===== src/rtl/ocm_table_writer.sv =====
// ocm_table_writer
// Packs a byte stream into 64-bit words and writes the noise and channel
// coefficient tables into OCM port 2. Once both tables are written, a
// start_load pulse makes it walk port 2 for the noise loader and then the
// channel loader. run_en is raised after both loaders report done_wait.
// A loader that never finishes drives the block into a sticky error state.
module ocm_table_writer #(
    parameter int ADDR_W      = 14,
    parameter int ADDR_STEP   = 4,
    parameter int NOISE_BASE  = 'h000,
    parameter int NOISE_WORDS = 128,
    parameter int CHAN_BASE   = 'h200,
    parameter int CHAN_WORDS  = 5,
    parameter int RD_LAT      = 1,
    parameter int TIMEOUT     = 1024
) (
    input  logic              clk,
    input  logic              rstn,
    input  logic [7:0]        i_byte_in,
    input  logic              i_byte_in_valid,
    output logic              o_byte_in_ready,
    input  logic              i_start_load,
    output logic [ADDR_W-1:0] o_addr2,
    output logic              o_wen2,
    output logic [63:0]       o_writedata2,
    output logic              o_load_mem_n,
    input  logic              i_done_wait_n,
    output logic [7:0]        o_location_n,
    output logic              o_load_mem_c,
    input  logic              i_done_wait_c,
    output logic [7:0]        o_location_c,
    output logic              o_tables_written,
    output logic              o_run_en,
    output logic              o_error
);

    localparam int TOTAL_WORDS = NOISE_WORDS + CHAN_WORDS;
    localparam int WCNT_W      = $clog2(TOTAL_WORDS + 1);
    localparam int TMR_W       = $clog2(TIMEOUT + 1);
    localparam int LAT_W       = $clog2(RD_LAT + 2);

    localparam logic [ADDR_W-1:0] N_FIRST = ADDR_W'(NOISE_BASE);
    localparam logic [ADDR_W-1:0] N_LAST  = ADDR_W'(NOISE_BASE + (NOISE_WORDS - 1) * ADDR_STEP);
    localparam logic [ADDR_W-1:0] C_FIRST = ADDR_W'(CHAN_BASE);
    localparam logic [ADDR_W-1:0] C_LAST  = ADDR_W'(CHAN_BASE + (CHAN_WORDS - 1) * ADDR_STEP);
    localparam logic [7:0]        N_LOC_LAST = 8'(NOISE_WORDS - 1);
    localparam logic [7:0]        C_LOC_LAST = 8'(CHAN_WORDS - 1);
    localparam logic [TMR_W-1:0]  TMR_LAST   = TMR_W'(TIMEOUT - 1);
    localparam logic [LAT_W-1:0]  LAT_CYCLES = LAT_W'(RD_LAT);

    typedef enum logic [2:0] {
        S_FILL,
        S_READY,
        S_LOAD_N,
        S_LOAD_C,
        S_RUN,
        S_ERR
    } state_t;

    state_t              r_state;
    logic [2:0]          r_byte_cnt;
    logic [WCNT_W-1:0]   r_word_cnt;
    logic [TMR_W-1:0]    r_tmr;
    logic [LAT_W-1:0]    r_lat_cnt;
    logic                r_byte_in_ready;
    logic [ADDR_W-1:0]   r_addr2;
    logic                r_wen2;
    logic [63:0]         r_writedata2;
    logic                r_load_mem_n;
    logic [7:0]          r_location_n;
    logic                r_load_mem_c;
    logic [7:0]          r_location_c;
    logic                r_tables_written;
    logic                r_run_en;
    logic                r_error;

    logic                w_accept;
    logic [7:0]          w_lane_we;
    logic [ADDR_W-1:0]   w_fill_addr;

    // Address advance used while a loader is being fed; never passes the table end.
    function automatic logic [ADDR_W-1:0] step_addr(input logic [ADDR_W-1:0] a,
                                                     input logic [ADDR_W-1:0] last);
        step_addr = (a >= last) ? last : a + ADDR_W'(ADDR_STEP);
    endfunction

    // Word index advance for location_n/location_c, saturating at the last word.
    function automatic logic [7:0] step_loc(input logic [7:0] l, input logic [7:0] last);
        step_loc = (l >= last) ? last : l + 8'd1;
    endfunction

    assign w_accept = (r_state == S_FILL) && i_byte_in_valid && r_byte_in_ready;

    // One write enable per byte lane of the word being assembled.
    generate
        for (genvar gi = 0; gi < 8; gi++) begin : g_lane
            assign w_lane_we[gi] = w_accept && (r_byte_cnt == 3'(gi));
        end
    endgenerate

    // Table address of the word currently being filled.
    always_comb begin
        w_fill_addr = N_FIRST;
        if (int'(r_word_cnt) < NOISE_WORDS) begin
            w_fill_addr = ADDR_W'(NOISE_BASE + int'(r_word_cnt) * ADDR_STEP);
        end else begin
            w_fill_addr = ADDR_W'(CHAN_BASE + (int'(r_word_cnt) - NOISE_WORDS) * ADDR_STEP);
        end
    end

    // Little-endian byte packing into the port-2 write data register.
    always_ff @(posedge clk) begin
        if (!rstn) begin
            r_writedata2 <= '0;
        end else begin
            for (int k = 0; k < 8; k++) begin
                if (w_lane_we[k]) begin
                    r_writedata2[8*k +: 8] <= i_byte_in;
                end
            end
        end
    end

    // Main sequencer: fill, wait for start, feed both loaders, then run or error.
    always_ff @(posedge clk) begin
        if (!rstn) begin
            r_state          <= S_FILL;
            r_byte_cnt       <= '0;
            r_word_cnt       <= '0;
            r_tmr            <= '0;
            r_lat_cnt        <= '0;
            r_byte_in_ready  <= 1'b1;
            r_addr2          <= '0;
            r_wen2           <= 1'b0;
            r_load_mem_n     <= 1'b0;
            r_location_n     <= '0;
            r_load_mem_c     <= 1'b0;
            r_location_c     <= '0;
            r_tables_written <= 1'b0;
            r_run_en         <= 1'b0;
            r_error          <= 1'b0;
        end else begin
            r_wen2 <= 1'b0;
            case (r_state)
                S_FILL: begin
                    if (r_wen2) begin
                        // Write cycle just finished: reopen the byte port or stop.
                        r_word_cnt <= r_word_cnt + 1'b1;
                        if (int'(r_word_cnt) == TOTAL_WORDS - 1) begin
                            r_state          <= S_READY;
                            r_tables_written <= 1'b1;
                            r_byte_in_ready  <= 1'b0;
                        end else begin
                            r_byte_in_ready  <= 1'b1;
                        end
                    end else if (w_accept) begin
                        r_byte_cnt <= r_byte_cnt + 3'd1;
                        if (r_byte_cnt == 3'd7) begin
                            r_wen2          <= 1'b1;
                            r_addr2         <= w_fill_addr;
                            r_byte_in_ready <= 1'b0;
                        end
                    end
                end
                S_READY: begin
                    if (i_start_load) begin
                        r_state      <= S_LOAD_N;
                        r_load_mem_n <= 1'b1;
                        r_addr2      <= N_FIRST;
                        r_location_n <= '0;
                        r_lat_cnt    <= '0;
                        r_tmr        <= '0;
                    end
                end
                S_LOAD_N: begin
                    if (i_done_wait_n) begin
                        r_state      <= S_LOAD_C;
                        r_load_mem_n <= 1'b0;
                        r_load_mem_c <= 1'b1;
                        r_addr2      <= C_FIRST;
                        r_location_c <= '0;
                        r_lat_cnt    <= '0;
                        r_tmr        <= '0;
                    end else if (r_tmr == TMR_LAST) begin
                        r_state      <= S_ERR;
                        r_error      <= 1'b1;
                        r_load_mem_n <= 1'b0;
                        r_load_mem_c <= 1'b0;
                    end else begin
                        r_tmr   <= r_tmr + 1'b1;
                        r_addr2 <= step_addr(r_addr2, N_LAST);
                        // location trails the address by the OCM read latency.
                        if (r_lat_cnt < LAT_CYCLES) begin
                            r_lat_cnt <= r_lat_cnt + 1'b1;
                        end else begin
                            r_location_n <= step_loc(r_location_n, N_LOC_LAST);
                        end
                    end
                end
                S_LOAD_C: begin
                    if (i_done_wait_c) begin
                        r_state      <= S_RUN;
                        r_load_mem_c <= 1'b0;
                        r_run_en     <= 1'b1;
                    end else if (r_tmr == TMR_LAST) begin
                        r_state      <= S_ERR;
                        r_error      <= 1'b1;
                        r_load_mem_n <= 1'b0;
                        r_load_mem_c <= 1'b0;
                    end else begin
                        r_tmr   <= r_tmr + 1'b1;
                        r_addr2 <= step_addr(r_addr2, C_LAST);
                        if (r_lat_cnt < LAT_CYCLES) begin
                            r_lat_cnt <= r_lat_cnt + 1'b1;
                        end else begin
                            r_location_c <= step_loc(r_location_c, C_LOC_LAST);
                        end
                    end
                end
                S_RUN: begin
                    r_run_en <= 1'b1;
                end
                S_ERR: begin
                    r_error      <= 1'b1;
                    r_load_mem_n <= 1'b0;
                    r_load_mem_c <= 1'b0;
                end
                default: begin
                    r_state      <= S_ERR;
                    r_error      <= 1'b1;
                    r_load_mem_n <= 1'b0;
                    r_load_mem_c <= 1'b0;
                end
            endcase
        end
    end

    assign o_byte_in_ready  = r_byte_in_ready;
    assign o_addr2          = r_addr2;
    assign o_wen2           = r_wen2;
    assign o_writedata2     = r_writedata2;
    assign o_load_mem_n     = r_load_mem_n;
    assign o_location_n     = r_location_n;
    assign o_load_mem_c     = r_load_mem_c;
    assign o_location_c     = r_location_c;
    assign o_tables_written = r_tables_written;
    assign o_run_en         = r_run_en;
    assign o_error          = r_error;

endmodule


===== config.mk =====
export PLATFORM = asap7
export DESIGN_NAME = ocm_table_writer
export DESIGN_NICKNAME = d
export VERILOG_FILES = /design/src/rtl/ocm_table_writer.sv
export SDC_FILE = /design/constraint.sdc
export NUM_CORES = 1
export LEC_CHECK = 0
export ABC_CLOCK_PERIOD_IN_PS = 555
export BUFFER_PORTS_ARGS = -buffer_cell BUFx4_ASAP7_75t_R
export CORE_AREA = 1.5 1.5 23.7 15.1
export CORNER = WC
export DETAILED_ROUTE_END_ITERATION = 16
export DIE_AREA = 0 0 25.2 16.6
export GPL_TIMING_DRIVEN = 0
export PLACE_DENSITY = 0.47
export REMOVE_ABC_BUFFERS = 1
export SYNTH_ARGS = -nofsm -noshare
export SYNTH_HDL_FRONTEND = slang
export SYNTH_SLANG_ARGS = --single-unit

===== constraint.sdc =====
# times in ps, capacitances in fF
create_clock -name clk -period 555 [get_ports clk]
set_input_delay 83.25 -clock clk [delete_from_list [all_inputs] [get_ports clk]]
set_output_delay 83.25 -clock clk [all_outputs]
set_load 1 [all_outputs]

# After elaboration in Yosys (flattened, before gate mapping)
# Cells that the tools add are included.
# word_totals
memories,0
regBits,128
mem_bits_ro,0
ramBits,0
latchBits,0
output_inout_bits,101
# classes
multipliers,0
n_mux,62
shift,0
n_reduce_logical,35
n_eq_ne,29
bitwise_logic,7
div_mod_pow,0
magnitude_cmp,6
n_addsub,9
# ops
cell,n
14-bit 2-to-1 mux,11
8-bit 2-to-1 mux,10
14-bit one-hot mux with 4 select lines,1
11-bit 2-to-1 mux,4
11-bit one-hot mux with 3 select lines,1
8-bit one-hot mux with 2 select lines,2
8-bit by 1-bit adder with 8-bit output (second input constant),3
2-bit inequality test (second input constant),12
3-bit equality test (second input constant),6
3-bit 2-to-1 mux,6
3-bit AND reduction,6
1-bit 2-to-1 mux,16
3-bit one-hot mux with 5 select lines,1
14-bit by 3-bit adder with 14-bit output (second input constant),1
14-bit by 10-bit greater-or-equal comparator with 1-bit output (second input constant),1
14-bit by 9-bit greater-or-equal comparator with 1-bit output (second input constant),1
11-bit by 11-bit adder with 12-bit output (first input constant),1
3-bit by 2-bit equality test with 1-bit output (second input constant),4
11-bit by 1-bit adder with 11-bit output (second input constant),1
11-bit by 10-bit equality test with 1-bit output (second input constant),1
1-bit logical AND,10
2-bit 2-to-1 mux,5
5-bit AND reduction,2
2-bit nonzero test,5
other kinds (25),37

# Logic depth before layout (Yosys ltp)
# Gate-level depths: netlist of the first run.
# logic_depth
ltp_word,7
depth_mapped,9
ltp_nobuf,5

# Worst setup path after synthesis of the first run
# No wires, ideal clock.
# synth_timing
kind,register to register
startpoint,reg r_tmr[0]
endpoint,"reg r_addr2[9], in the netlist o_addr2[9]"
stages_incl_launch_ff,9
t_required_ps,528.1
setup_ps,26.9
slack_ps,34.3
t_arrival_ps,493.8
path_cell_list,DFFHQNx1 OR4x2 OR5x1 BUFx6f OA211x2 BUFx6f NAND2x2 OA211x2 BUFx6f
# synth_via
elab_chain_cells,3
# synth_lines
element,line_no,text
from (decl),63,logic [TMR_W-1:0] r_tmr;
from (signal assigned),190,r_tmr <= r_tmr + 1'b1;
from (signal assigned),211,r_tmr <= r_tmr + 1'b1;
11-bit by 10-bit equality test with 1-bit output (*),"184, 205",
3-bit inequality test (no line) or 2-bit inequality test (tied branches),n/a,
8-bit AND reduction (no line) (*),n/a,
to (signal assigned),160,r_addr2 <= w_fill_addr;
to (signal assigned),191,"r_addr2 <= step_addr(r_addr2, N_LAST);"
to (signal assigned),212,"r_addr2 <= step_addr(r_addr2, C_LAST);"
to (decl),66,logic [ADDR_W-1:0] r_addr2;
# Mark *: on every way between the ends. The rest lies on a longest branch, timed or not.
# A chain may end at the register's enable or synchronous reset.

# Worst setup path in the final report of the first run
# layout_timing
startpoint,reg r_tmr[1]
endpoint,"reg r_addr2[9], in the netlist o_addr2[9]"
# The elaborated chain is that of the path after synthesis.

==> results of run 1 <==
power by group through the flow:
stage / logic, mW / registers (mW) / clock network (mW)
3_3_place_gp: 0.195 / 0.277 / 0
3_5_place_dp: 0.195 / 0.278 / 0
2_1_floorplan: 0.137 / 0.273 / 0
4_1_cts: 0.196 / 0.272 / 0.365
6_report: 0.196 / 0.272 / 0.361
5_1_grt: 0.208 / 0.274 / 0.373
metrics by stage:
step	TNS [ps]	cell area (µm²)	hold slack (ps)	setup WS (ps)
5_1_grt	0	102	40.0	5.87
2_1_floorplan	0	78.8	76.7	42.7
3_3_place_gp	-261	92.1	82.1	-22.6
4_1_cts	0	101	42.5	0.301
3_5_place_dp	-431	92.1	83.3	-31.6
6_report	0	102	45.9	19.3
placed cells by master, fill, tap and decap left out, types with 3 or more instances in the layout:
cell type / count
OR4x1: 12
AND2x2: 17
AOI221x1: 13
BUFx24: 6
OR5x1: 3
OA21x2: 12
AOI21x1: 6
AND5x1: 6
XNOR2x2: 10
AND4x2: 3
OR4x2: 3
TIELOx1: 12
BUFx4: 102
BUFx16f: 16
OR3x1: 24
INVx1: 115
AND4x1: 6
AND3x1: 21
OAI21x1: 7
NAND2x1: 84
OA22x2: 3
NAND3x1: 5
OA211x2: 78
NOR2x1: 13
OR2x2: 7
BUFx2: 6
DFFHQNx1: 113
AO21x1: 22
DFFHQNx2: 3
area by class of cell:
type	instances	area share
multi-input cells	369	0.388
flip-flops and latches	116	0.333
repair buffers	108	0.107
clock buffers	25	0.0803
inverters	115	0.0495
well taps	98	0.0281
clock inverters	7	0.00889
tie cells	12	0.00516
layer usage:
metal / vias up / routed length, µm / part of all wire / global-route usage
M7: - / 0 / 0 / 0
M6: 0 / 0 / 0 / 0
M5: 2 / 113 / 0.058 / 0.0236
M4: 117 / 118 / 0.061 / 0.0188
M3: 326 / 854 / 0.44 / 0.101
M2: 3328 / 860 / 0.44 / 0.133
M1: 2366 / - / - / -
final timing paths:
check | from | end | slack [ps] | depth (start not counted)
min reg2reg | r_lat_cnt[0] | r_lat_cnt[0] | 83 | 1
min | i_byte_in[1] | o_writedata2[33] | 46 | 2
max reg2reg | r_tmr[1] | o_addr2[9] | 19 | 5
max | r_tmr[1] | o_addr2[9] | 19 | 5
sequential cells by signal, summed over array words and instances (netlist names):
signal	cells
r_state	3
o_load_mem_n	1
r_byte_cnt	3
r_word_cnt	8
o_byte_in_ready	1
o_location_n	7
o_run_en	1
o_addr2	8
o_wen2	1
o_tables_written	1
o_error	1
o_location_c	3
o_writedata2	64
o_load_mem_c	1
r_tmr	11
r_lat_cnt	2
logic make-up (layout without fill, tap and decap cells):
logic type / after synthesis / count (layout) / synth area share
other cells: 1 / 12 / 0.000500
flops: 116 / 116 / 0.387
simple gates: 208 / 208 / 0.222
buf+inv: 235 / 255 / 0.161
compound gates: 150 / 150 / 0.209
xor+xnor: 11 / 11 / 0.0202
what timing repair did:
action / in CTS / in global routing
resized for setup: 2 / 3
setup endpoints to repair: 43 / 44
setup buffers: 0 / 6
cloned: 0 / 0
pin swaps: 0 / 2
hold buffers: 0 / 0
worst register-to-register path, delay by kind of cell, from the launching register on:
| family | cells | stage delay [ps] |
|---|---|---|
| compound gates | 2 | 138 |
| flops | 1 | 104 |
| simple gates | 3 | 269 |
==> key figures, run 1 <==
Power
  – PwrDens: 8160 nW/µm²
  – NetSw: 226 µW
  – Proportion of power drawn by the clock network: 0.436
  – Pwr Total: ~830 µW
  – Max VDD drop: around 0.0025 V
  – Sequential share of power: 0.328
  – P_int: 602 µW
  – Comb pwr share: 0.237
  – Switching share of power: 0.272
  – Pleak: 1570 nW

Final layout
  – Area growth from synthesis to layout: 16.3%
  – Final nets: 753
  – Non-filler cells, final: 850
  – N_diodes: 0
  – Final core occ: 0.347
  – Reg area: around 34 µm²
  – Fill count: 1341
  – Ratio of cells with drive above 1 in the final layout: 0.378
  – Multi-input logic area: 39.5 µm²

Job
  – # Max-Cap Violations: 0

Yosys
  – Most numerous cell in the Yosys netlist: DFFHQNx1
  – Yosys warnings: 1
  – Post-synth top area share: 0.387
  – Post-synth top area cell: DFFHQNx1
  – Number of synthesized register bits: 116
  – Post-Syn Area per Cell: about 0.12 µm²
  – Async set-reset flop share out of synthesis: 0
  – Top post-synthesis cells by count: DFFHQNx1, INVx1, BUFx2
  – Synthesized area: 87.4 µm²
  – Syn Inst Count: 721
  – Sequential area share after synthesis: 0.387
  – Top_reg_cell synth: DFFHQNx1
  – Distinct cells, synth: 37
  – Synth top area cells: DFFHQNx1, OA211x2, BUFx2

Global routing
  – Overflow after GRT: 0
  – Global-route wire length before repair: 3030 µm
  – Maximum number of pins on one net before global-route repair: 92
  – Number of global-route vias before repair: 5648
  – GRT Overall Usage: 0.0564

Setup path
  – CP Cell Sequence: OR4x2, OR5x2, OA211x2, NAND2x2, OA211x2
  – Top cell family by delay on the critical path: simple AND/OR/NAND/NOR gates
  – CP endpoint kind: flip-flop
  – Buf/Inv on CP: 0
  – Worst EP required: 641 ps
  – Worst Path Max Fanout: 9
  – CP arrival: 621 ps
  – Max incr delay on CP: 115 ps
  – Most frequent CP cell: OA211x2
  – Critical path type: flip-flop to flip-flop
  – Slowest CP cell: OR5x2
  – Crit start category: flip-flop

STA
  – Crit path time final: ~540 ps
  – Final Hold Viols: 0
  – Slew headroom: 0.111
  – Endpoints failing setup: 0
  – Fmax: 1.87 GHz
  – Fin crit share: 0.965
  – RSZ-0062 raised after global routing: false
  – Skew final: 7.98 ps
  – Worst-Margin Slew: roughly 280 ps
  – Final Slew Violations: 0

CTS
  – Clock Tree Root: BUFx8
  – Clock sink count: roughly 120
  – H-tree depth: 4
  – TritonCTS clock tree: done
  – Clock latency at the later pin of the worst-skew pair: between 100 and 150 ps
  – Clock Tree Buf Depth: 2
  – Clock Pin Slew Worst Setup and Hold Paths: 19 ps
  – TritonCTS buffer count: 17

Floorplanning
  – Die height: 16.6 µm
  – Core Region: 293 µm²
  – Initial Util: 0.298
  – Die Width: 25.2 µm
  – Top Ports: 115
  – Die area: 418 µm²
  – Row cnt: 49

Placed design
  – Post-Place Cells: 812
  – Hpwl dp: 1430 µm
  – Port Buffer Count: 102
  – Gpl congestion: ~0.54

Hold path
  – Worst Hold Class: input pin to flip-flop

Drt
  – Vias: between 6000 and 7000
  – Via-per-instance ratio: 7.22
  – Routed WL: 1950 µm
  – Pre-antenna DRT Iters: 3
  – Routed length per placed instance: 2.29 µm
  – Initial DRC Count: 132
  – DRC viols: 0
  – Routed Antenna Nets: 0

Status
  – Outcome: complete, no violations
(Power assumes the default switching activity.)
==> run 2, diff against run 1 <==
- ABC_CLOCK_PERIOD_IN_PS: 555 -> 470
- PLACE_DENSITY: 0.47 -> 0.49
- clock period: 555 -> 470 ps (I/O delays scaled with it)
==> run 2 against run 1 <==
  * The flow now finishes with violations (negative setup slack)
  * Worst setup slack worse by 25 ps
  * First-iteration DRC count is 3.8% lower
  * Design area is 1.3% higher
  * Clock power is 2% higher
==> key figures, run 2 (synthesis results as in run 1) <==
Status
  – Outcome: finished, violations left
  – Failing checks: negative setup slack

CTS
  – Clock sink count: 116
  – TritonCTS buffer count: 17
  – H-tree depth: 4
  – Clock latency at the later pin of the worst-skew pair: between 100 and 150 ps
  – Clock Tree Root: BUFx8
  – Clock Tree Buf Depth: 2
  – Clock Pin Slew Worst Setup and Hold Paths: 18 ps
  – TritonCTS clock tree: done

Setup path
  – Worst EP required: between 500 and 600 ps
  – CP arrival: 552 ps
  – Crit start category: flip-flop
  – CP endpoint kind: flip-flop
  – Critical path type: flip-flop to flip-flop
  – Worst Path Max Fanout: 7

Global routing
  – Number of global-route vias before repair: between 5000 and 6000
  – GRT Overall Usage: 0.0590
  – Overflow after GRT: 0
  – Maximum number of pins on one net before global-route repair: 92
  – Global-route wire length before repair: slightly above 3000 µm

Drt
  – Routed length per placed instance: 2.31 µm
  – Routed WL: a little over 2000 µm
  – Vias: 6169
  – Routed Antenna Nets: 0
  – DRC viols: 0
  – Initial DRC Count: between 100 and 150
  – Via-per-instance ratio: ~7.0
  – Pre-antenna DRT Iters: 4

STA
  – Final Slew Violations: 0
  – Skew final: 8.09 ps
  – Worst-Margin Slew: 299 ps
  – Slew headroom: 0.0647
  – Endpoints failing setup: 3
  – Fmax: 2.10 GHz
  – Final Hold Viols: 0
  – Final setup margin: -5.27 ps
  – Crit path time final: 475 ps
  – Fin crit share: 1.01
  – RSZ-0062 raised after global routing: true

Floorplanning
  – Die height: 16.6 µm
  – Core Region: 293 µm²
  – Row cnt: 49
  – Die area: 418 µm²
  – Die Width: 25.2 µm
  – Top Ports: 115
  – Initial Util: 0.298

Placed design
  – Placed cell area: 92.1 µm²
  – Gpl congestion: 0.521
  – Hpwl dp: 1390 µm
  – Port Buffer Count: just over 100

Final layout
  – Most frequent cells in the layout: INVx1, DFFHQNx1, BUFx4
  – Max reg flops: between 60 and 70
  – Area growth from synthesis to layout: 17.9%
  – Post-layout instance area: 103 µm²
  – N_diodes: 0
  – Ratio of cells with drive above 1 in the final layout: 0.413
  – Final core occ: 0.352
  – Final nets: a little under 800

Power
  – Max VDD drop: 0.00269 V
  – Proportion of power drawn by the clock network: 0.392
  – Switching share of power: 0.277
  – NetSw: 261 µW
  – PwrDens: 9130 nW/µm²
  – P_int: just under 700 µW
  – Pleak: 1610 nW
  – Sequential share of power: 0.336
  – Pwr Total: 941 µW
  – Comb pwr share: 0.272

Hold path
  – Worst Hold Class: input pin to flip-flop

Job
  – # Max-Cap Violations: 0
==> run 2: routing by layer <==
layer	up-vias	global-route usage	routed length [µm]
M7	-	0	0
M6	0	0	0
M5	0	0.0185	82
M4	114	0.0281	153
M3	318	0.0944	832
M2	3308	0.150	960
M1	2429	-	-
==> run 2: final cells by class <==
cell class / instances / area [µm²]
tap: 98 / 2.86
inverter: 115 / 5.06
fill: 1428 / 190
timing repair buffer: 137 / 13.4
clock inverter: 4 / 0.292
tie: 12 / 0.525
multi-input combinational: 370 / 39.8
clock buffer: 28 / 7.26
sequential: 116 / 33.9
==> run 2: timing repair <==
item                       in CTS  in global routing
setup endpoints to repair     106                 33
cloned                          1                  0
pin swaps                      11                  6
setup buffers                  27                  8
resized for setup              15                  3
hold buffers                    0                  0
==> run 2: final timing paths <==
kind                      from          endpoint  slack (ps)  cells past startpoint
setup / recovery      r_tmr[2]        o_addr2[7]          -5                      5
hold / removal    i_byte_in[7]  o_writedata2[63]          32                      2
setup reg to reg      r_tmr[2]        o_addr2[7]          -5                      5
hold reg to reg   r_lat_cnt[0]      r_lat_cnt[0]          83                      1
==> run 2: metrics by stage <==
stage                     std cells  hold WS (ps)  TNS (ps)  worst slack (ps)
after floorplan                 612          63.9     -1282             -42.3
after global placement          812          82.0     -7167              -128
after detailed placement        812          83.3     -6963              -126
after CTS                       872          29.0     -7.30             -2.94
after global routing            880          27.4     -66.1             -11.8
final                           880          32.0     -8.77             -5.27
==> run 2: critical path, cell delays in order, from the launching register on <==
cell and delay, ps:
DFFHQNx1 85, OR4x2 78, OR5x2 110, OA211x2 73, OA211x2 68, AOI221x1 22
==> run 2: power by group through the flow <==
stage,Combinational (mW),Sequential (mW),Clock (mW)
6_report,0.256,0.316,0.368
5_1_grt,0.269,0.319,0.382
4_1_cts,0.254,0.317,0.373
3_5_place_dp,0.231,0.328,0
3_3_place_gp,0.231,0.329,0
2_1_floorplan,0.162,0.323,0
